`src/rtl/fletcher_checksum_correct_if.sv`:
```
// Word-stream bus into the Fletcher accumulator: qualified input word and the live checksum.
interface fletcher_checksum_correct_if #(
  parameter int unsigned Width = 32
);
  logic                 en;
  logic [Width/2-1:0]   din;
  logic [Width-1:0]     dout;

  modport master (output en, output din, input dout);
  modport slave  (input en, input din, output dout);
endinterface

```
`src/rtl/fletcher_checksum_correct.sv`:
```
// Two-stage Fletcher-Width accumulator with true modulo (2^(Width/2)-1) arithmetic.
// dout = {sum2, sum1}; a word enabled at edge k shows up in dout after edge k+1.
module fletcher_checksum_correct #(
  parameter int unsigned Width  = 32,
  parameter bit          SwapIn = 1'b0
) (
  input  logic                       clk,
  input  logic                       rst,
  fletcher_checksum_correct_if.slave bus
);

  localparam int unsigned Half  = Width / 2;
  localparam int unsigned Bytes = Half / 8;
  localparam logic [Half:0] ModulusWide = {1'b0, {Half{1'b1}}};

  if ((Width % 2) != 0) begin : gWidthCheck
    $error("fletcher_checksum_correct: Width must be even");
  end
  if (SwapIn && ((Half % 8) != 0)) begin : gSwapCheck
    $error("fletcher_checksum_correct: SwapIn needs Width/2 to be a multiple of 8");
  end

  logic [Half-1:0] dinOrdered;
  logic            stgEn;
  logic [Half-1:0] stgData;
  logic [Half-1:0] sum1;
  logic [Half-1:0] sum2;
  logic [Half:0]   s1Wide;
  logic [Half:0]   s2Wide;

  // Optional byte reversal, byte 0 being bits [7:0].
  if (SwapIn) begin : gSwap
    always_comb begin
      dinOrdered = '0;
      for (int i = 0; i < int'(Bytes); i++) begin
        dinOrdered[8*i +: 8] = bus.din[8*(int'(Bytes)-1-i) +: 8];
      end
    end
  end else begin : gNoSwap
    assign dinOrdered = bus.din;
  end

  // Both operands are at most M, so one conditional subtraction lands in 0..M-1.
  always_comb begin
    s1Wide = {1'b0, sum1} + {1'b0, stgData};
    if (s1Wide >= ModulusWide) begin
      s1Wide = s1Wide - ModulusWide;
    end
    s2Wide = {1'b0, sum2} + s1Wide;
    if (s2Wide >= ModulusWide) begin
      s2Wide = s2Wide - ModulusWide;
    end
  end

  always_ff @(posedge clk) begin
    if (rst) begin
      stgEn   <= 1'b0;
      stgData <= '0;
      sum1    <= '0;
      sum2    <= '0;
    end else begin
      stgEn   <= bus.en;
      stgData <= dinOrdered;
      if (stgEn) begin
        sum1 <= s1Wide[Half-1:0];
        sum2 <= s2Wide[Half-1:0];
      end
    end
  end

  assign bus.dout = {sum2, sum1};

endmodule

```
`src/flat_wrapper.sv`:
```
// flat-port wrapper written by rule: the top's interface ports become plain ports
module fletcher_checksum_correct_flat 
#(
  parameter int unsigned Width  = 32,
  parameter bit          SwapIn = 1'b0
)
  (clk, rst, bus_en, bus_din, bus_dout);
  fletcher_checksum_correct_if #(.Width(Width)) bus_i ();
  input  logic clk;
  input  logic rst;
  input wire logic [$bits(bus_i.en)-1:0] bus_en;
  input wire logic [$bits(bus_i.din)-1:0] bus_din;
  output wire logic [$bits(bus_i.dout)-1:0] bus_dout;
  assign bus_i.en = bus_en;
  assign bus_i.din = bus_din;
  assign bus_dout = bus_i.dout;
  fletcher_checksum_correct #(.Width(Width), .SwapIn(SwapIn)) u_core (.clk(clk), .rst(rst), .bus(bus_i));
endmodule
```
`config.mk`:
```
export PLATFORM = asap7
export DESIGN_NAME = fletcher_checksum_correct_flat
export DESIGN_NICKNAME = d
export VERILOG_FILES = /design/src/rtl/fletcher_checksum_correct_if.sv /design/src/rtl/fletcher_checksum_correct.sv /design/src/flat_wrapper.sv
export SDC_FILE = /design/constraint.sdc
export NUM_CORES = 1
export LEC_CHECK = 0
export ABC_AREA = 1
export BUFFER_PORTS_ARGS = -buffer_cell BUFx4_ASAP7_75t_R
export CORE_MARGIN = 1.5
export CORE_UTILIZATION = 55
export CORNER = BC
export DETAILED_ROUTE_END_ITERATION = 8
export MAX_ROUTING_LAYER = M5
export PLACE_DENSITY = 0.79
export SYNTH_ARGS = -nofsm -noshare
export SYNTH_HDL_FRONTEND = slang
export SYNTH_SLANG_ARGS = --single-unit
export TNS_END_PERCENT = 100
```
`constraint.sdc`:
```
# times in ps, capacitances in fF
create_clock -name clk -period 1530 [get_ports clk]
set_input_delay 76.5 -clock clk [delete_from_list [all_inputs] [get_ports clk]]
set_output_delay 76.5 -clock clk [all_outputs]
set_load 1 [all_outputs]
```
==> impl_table.tex <==
\begin{tabular}{lr}
\hline
Metric & Value \\
\hline
\multicolumn{2}{l}{\textbf{Run status}} \\
Outcome & finished, final reports clean \\
\multicolumn{2}{l}{\textbf{Logic synthesis}} \\
Synth warnings & 1 \\
Sequential area share after synthesis & 15.6\% \\
Synthesized instance count & 821 \\
Commonest cells post-synth & 136 x INVx1\_ASAP7\_75t\_R, 119 x NAND2x1\_ASAP7\_75t\_R, 105 x NOR2x1\_ASAP7\_75t\_R \\
Top cell type by total area after synthesis & DFFHQNx1\_ASAP7\_75t\_R \\
Number of distinct standard cells referenced by the synthesized netlist & 29 \\
Most frequent cell after synthesis & INVx1\_ASAP7\_75t\_R \\
Mean instance size in the synthesized netlist & 0.112 µm² \\
Top cells by area in the synthesized netlist & DFFHQNx1\_ASAP7\_75t\_R 16\%, NAND2x1\_ASAP7\_75t\_R 11\%, AOI21x1\_ASAP7\_75t\_R 11\% \\
Most common flop cell mapped by yosys & DFFHQNx1\_ASAP7\_75t\_R \\
Yosys top cell area share & 15.6\% \\
Share of synthesized registers carrying an async set or reset & 0\% \\
Total of flip-flops plus latches after synthesis & 49 \\
Post-synthesis instance area & 91.8 µm² \\
Synthesized Nets & 841 \\
\multicolumn{2}{l}{\textbf{STA}} \\
Number of max-slew violations in the final report & 0 \\
Final setup vio count & 0 \\
RSZ-0062 raised after global routing & false \\
Maximum clock frequency & 1400 MHz \\
Number of endpoints with negative hold slack in the final report & 0 \\
Post-route setup TNS & 0 ps \\
Worst setup margin & 813 ps \\
Slew headroom & 21.4\% \\
Slew at the pin closest to its max-slew limit & 252 ps \\
Ratio of final minimum period to clock period & 46.8\% \\
Skew final & 3.05 ps \\
Time the final worst path needs with I/O delays and setup & 717 ps \\
\multicolumn{2}{l}{\textbf{Drt}} \\
Average vias per placed instance & 6.58 \\
Number of vias in the routed layout & 6309 \\
Detail-routed net length per standard cell & 1.73 µm \\
Total detailed-routing wirelength & 1660 µm \\
Number of violations reported at the end of detailed-routing iteration 0 & 65 \\
Number of iterations in the first detailed-routing pass & 4 \\
Routed Antenna Nets & 0 \\
DRC violations left & 0 \\
\multicolumn{2}{l}{\textbf{Setup path}} \\
Data arrival time of the critical path & 755 ps \\
Register-to-register path setup slack & 813 ps \\
Start of the worst register-to-register path & u\_core.sum1[0]\$\_SDFFE\_PP0P\_ \\
Required time worst endpoint & 1568 ps \\
Worst-path fanout max & 23 \\
Reg-to-reg critical path endpoint & u\_core.sum2[0]\$\_SDFFE\_PP0P\_ \\
Type of element launching the critical path & register \\
Length in cells of the worst reg-to-reg path & 26 \\
Crit path capture & u\_core.sum2[0]\$\_SDFFE\_PP0P\_ \\
Class of the most critical setup path & reg -> reg \\
Launching instance or port of the critical path & u\_core.sum1[0]\$\_SDFFE\_PP0P\_ \\
Nature of the critical path endpoint & register \\
\multicolumn{2}{l}{\textbf{Flow run}} \\
Max-capacitance violation count & 0 \\
\multicolumn{2}{l}{\textbf{Floorplan}} \\
Die area & 254 µm² \\
Count of standard-cell rows & 47 \\
Die outline width & 15.9 µm \\
Chip Height & 15.9 µm \\
Initial core utilization & 56.1\% \\
Total I/O pin count & 51 \\
Core Footprint & 164 µm² \\
\multicolumn{2}{l}{\textbf{GRT}} \\
GRT Resource Usage Total & 10.9\% \\
Overall overflow remaining after global route & 0 \\
Global-route wire length before repair & 2780 µm \\
Vias in the first global route & 6041 \\
Largest net degree at the start of global routing & 49 \\
\multicolumn{2}{l}{\textbf{Hold path}} \\
Hold WC Path Type & in -> reg \\
\multicolumn{2}{l}{\textbf{Layout}} \\
Signed area change from the synthesized netlist to the final layout & 8.08\% \\
Final standard cell count with taps included and fillers excluded & 959 \\
Number of antenna cells inserted & 0 \\
Number of nets in the finished design & 884 \\
Core Util, Final & 60.6\% \\
Number of filler cells placed in the layout & 901 \\
Fraction of layout cells with a size suffix above 1 & 29.1\% \\
\multicolumn{2}{l}{\textbf{Power and ir drop}} \\
LEAKAGE & 65.8 nW \\
Maximum vdd ir drop & 0.000704 V \\
Power Density & 2210 nW/µm² \\
\multicolumn{2}{l}{\textbf{Clocking}} \\
TritonCTS clock tree & built \\
Number of buffers inserted to repair setup after CTS & 0 \\
Number of gates given a new drive strength after cts & 0 \\
CTS sink cnt & 49 \\
H-tree depth reported by CTS & 2 \\
Clock insertion delay at the later pin of the skew report & 46 ps \\
Hold-fix buffers at CTS & 0 \\
Total CTS buffers & 5 \\
Clock-pin slew reported for the worst setup and hold paths after clock tree synthesis & 22 ps \\
Clock root cell & BUFx4\_ASAP7\_75t\_R \\
Buffer levels on the longest clock path & 2 \\
\multicolumn{2}{l}{\textbf{Placed design}} \\
Routability Congestion & 0.610 \\
Placed Cells & 951 \\
Post-detail-place hpwl & 1400 µm \\
DP Worst Slack & 818 ps \\
Number of buffer cells added on primary ports & 50 \\
\hline
\end{tabular}
[worst max-delay path, cell delays in order (launching register included)]
cell,delay [ps]
DFFHQNx1_ASAP7_75t_R,47
NOR2x1_ASAP7_75t_R,22
FAx1_ASAP7_75t_R,35
INVx1_ASAP7_75t_R,19
XOR2x2_ASAP7_75t_R,34
NAND2x1_ASAP7_75t_R,14
INVx1_ASAP7_75t_R,11
OAI21x1_ASAP7_75t_R,12
NOR2x1_ASAP7_75t_R,18
NAND3x2_ASAP7_75t_R,16
NOR2x2_ASAP7_75t_R,12
NAND3x1_ASAP7_75t_R,12
OAI21x1_ASAP7_75t_R,99
NAND2x1_ASAP7_75t_R,24
NAND2x1_ASAP7_75t_R,23
XOR2x2_ASAP7_75t_R,34
NOR2x1_ASAP7_75t_R,14
NAND2x1_ASAP7_75t_R,12
AOI21x1_ASAP7_75t_R,14
AOI21x1_ASAP7_75t_R,12
XOR2x2_ASAP7_75t_R,32
INVx1_ASAP7_75t_R,15
NOR2x2_ASAP7_75t_R,12
NAND2x1_ASAP7_75t_R,9
OAI21x1_ASAP7_75t_R,74
XOR2x2_ASAP7_75t_R,45
OA21x2_ASAP7_75t_R,16
[layout make-up]
class / count / area (µm²) / area share (%)
Multi-Input combinational cell: 612 / 69.4 / 69.9
Clock buffer: 8 / 1.05 / 1.06
Tap cell: 94 / 2.74 / 2.76
Sequential cell: 49 / 14.3 / 14.4
Timing Repair Buffer: 52 / 5.39 / 5.43
Inverter: 144 / 6.42 / 6.46
[metrics by stage]
step           hold slack [ps]  power (mW)  cell area, µm²
2_1_floorplan             54.2       0.171            91.8
3_3_place_gp              55.2       0.185            98.0
3_5_place_dp              55.8       0.186            98.2
4_1_cts                   37.9       0.219            99.3
5_1_grt                   36.7       0.227            99.3
6_report                  38.2       0.219            99.3
[cells by family (layout without fill, tap and decap cells)]
kind of cell	after synthesis	in the layout	synth area share, %
adders and majority gates	6	6	0.937
AOI/OAI and AO/OA	205	205	25.3
and+or+nand+nor	324	324	35.9
DFF	49	49	15.6
xor gates and xnor gates	77	77	13.5
buffers and inverters	160	204	8.91
[sequential cells by signal, summed over array words and instances, names as in the netlist]
signal          flops
u_core.stgEn        1
u_core.sum2        16
u_core.sum1        16
u_core.stgData     16
[how the worst min path moves through the flow]
| stage | start | endpoint | slack [ps] | depth (start not counted) |
|---|---|---|---|---|
| global placement | u_core.sum2[1]$_SDFFE_PP0P_ | u_core.sum2[1]$_SDFFE_PP0P_ | 55 | 3 |
| floorplan | u_core.sum2[1]$_SDFFE_PP0P_ | u_core.sum2[1]$_SDFFE_PP0P_ | 54 | 3 |
| CTS | rst | u_core.sum2[1]$_SDFFE_PP0P_ | 38 | 2 |
| global route | rst | u_core.sum2[1]$_SDFFE_PP0P_ | 37 | 2 |
| detailed placement | u_core.sum2[1]$_SDFFE_PP0P_ | u_core.sum2[1]$_SDFFE_PP0P_ | 56 | 3 |
| finish | rst | u_core.sum2[1]$_SDFFE_PP0P_ | 38 | 2 |
[layer usage]
layer	vias to the layer above	track usage (%)	routed length [µm]
M6	0	-	0
M5	0	1.60	34
M2	3412	19.8	686
M3	219	17.6	830
M4	30	1.54	111
M1	2648	-	-
M7	-	-	0
[report_power, final]
part / internal, mW / leakage, nW / total, mW / switching [mW]
sequential: 0.0518 / 7.90 / 0.0559 / 0.00416
clock: 0.0175 / 0.881 / 0.0350 / 0.0175
combinational: 0.0527 / 57.0 / 0.128 / 0.0752
[layout by cell type, fill, tap and decap left out, drive strengths merged, types with 6 or more instances in the layout]
| master | synthesis | routed |
|---|---|---|
| INV | 144 | 144 |
| NAND2 | 138 | 138 |
| NOR2 | 112 | 112 |
| AOI21 | 84 | 84 |
| OAI21 | 67 | 67 |
| BUF | 16 | 60 |
| XOR2 | 58 | 58 |
| DFFHQN | 49 | 49 |
| OA21 | 41 | 41 |
| NAND3 | 30 | 30 |
| AND2 | 26 | 26 |
| XNOR2 | 19 | 19 |
| NOR3 | 10 | 10 |
| AO21 | 6 | 6 |
| OA211 | 6 | 6 |
No activity file was read; power rests on OpenSTA's default activity.
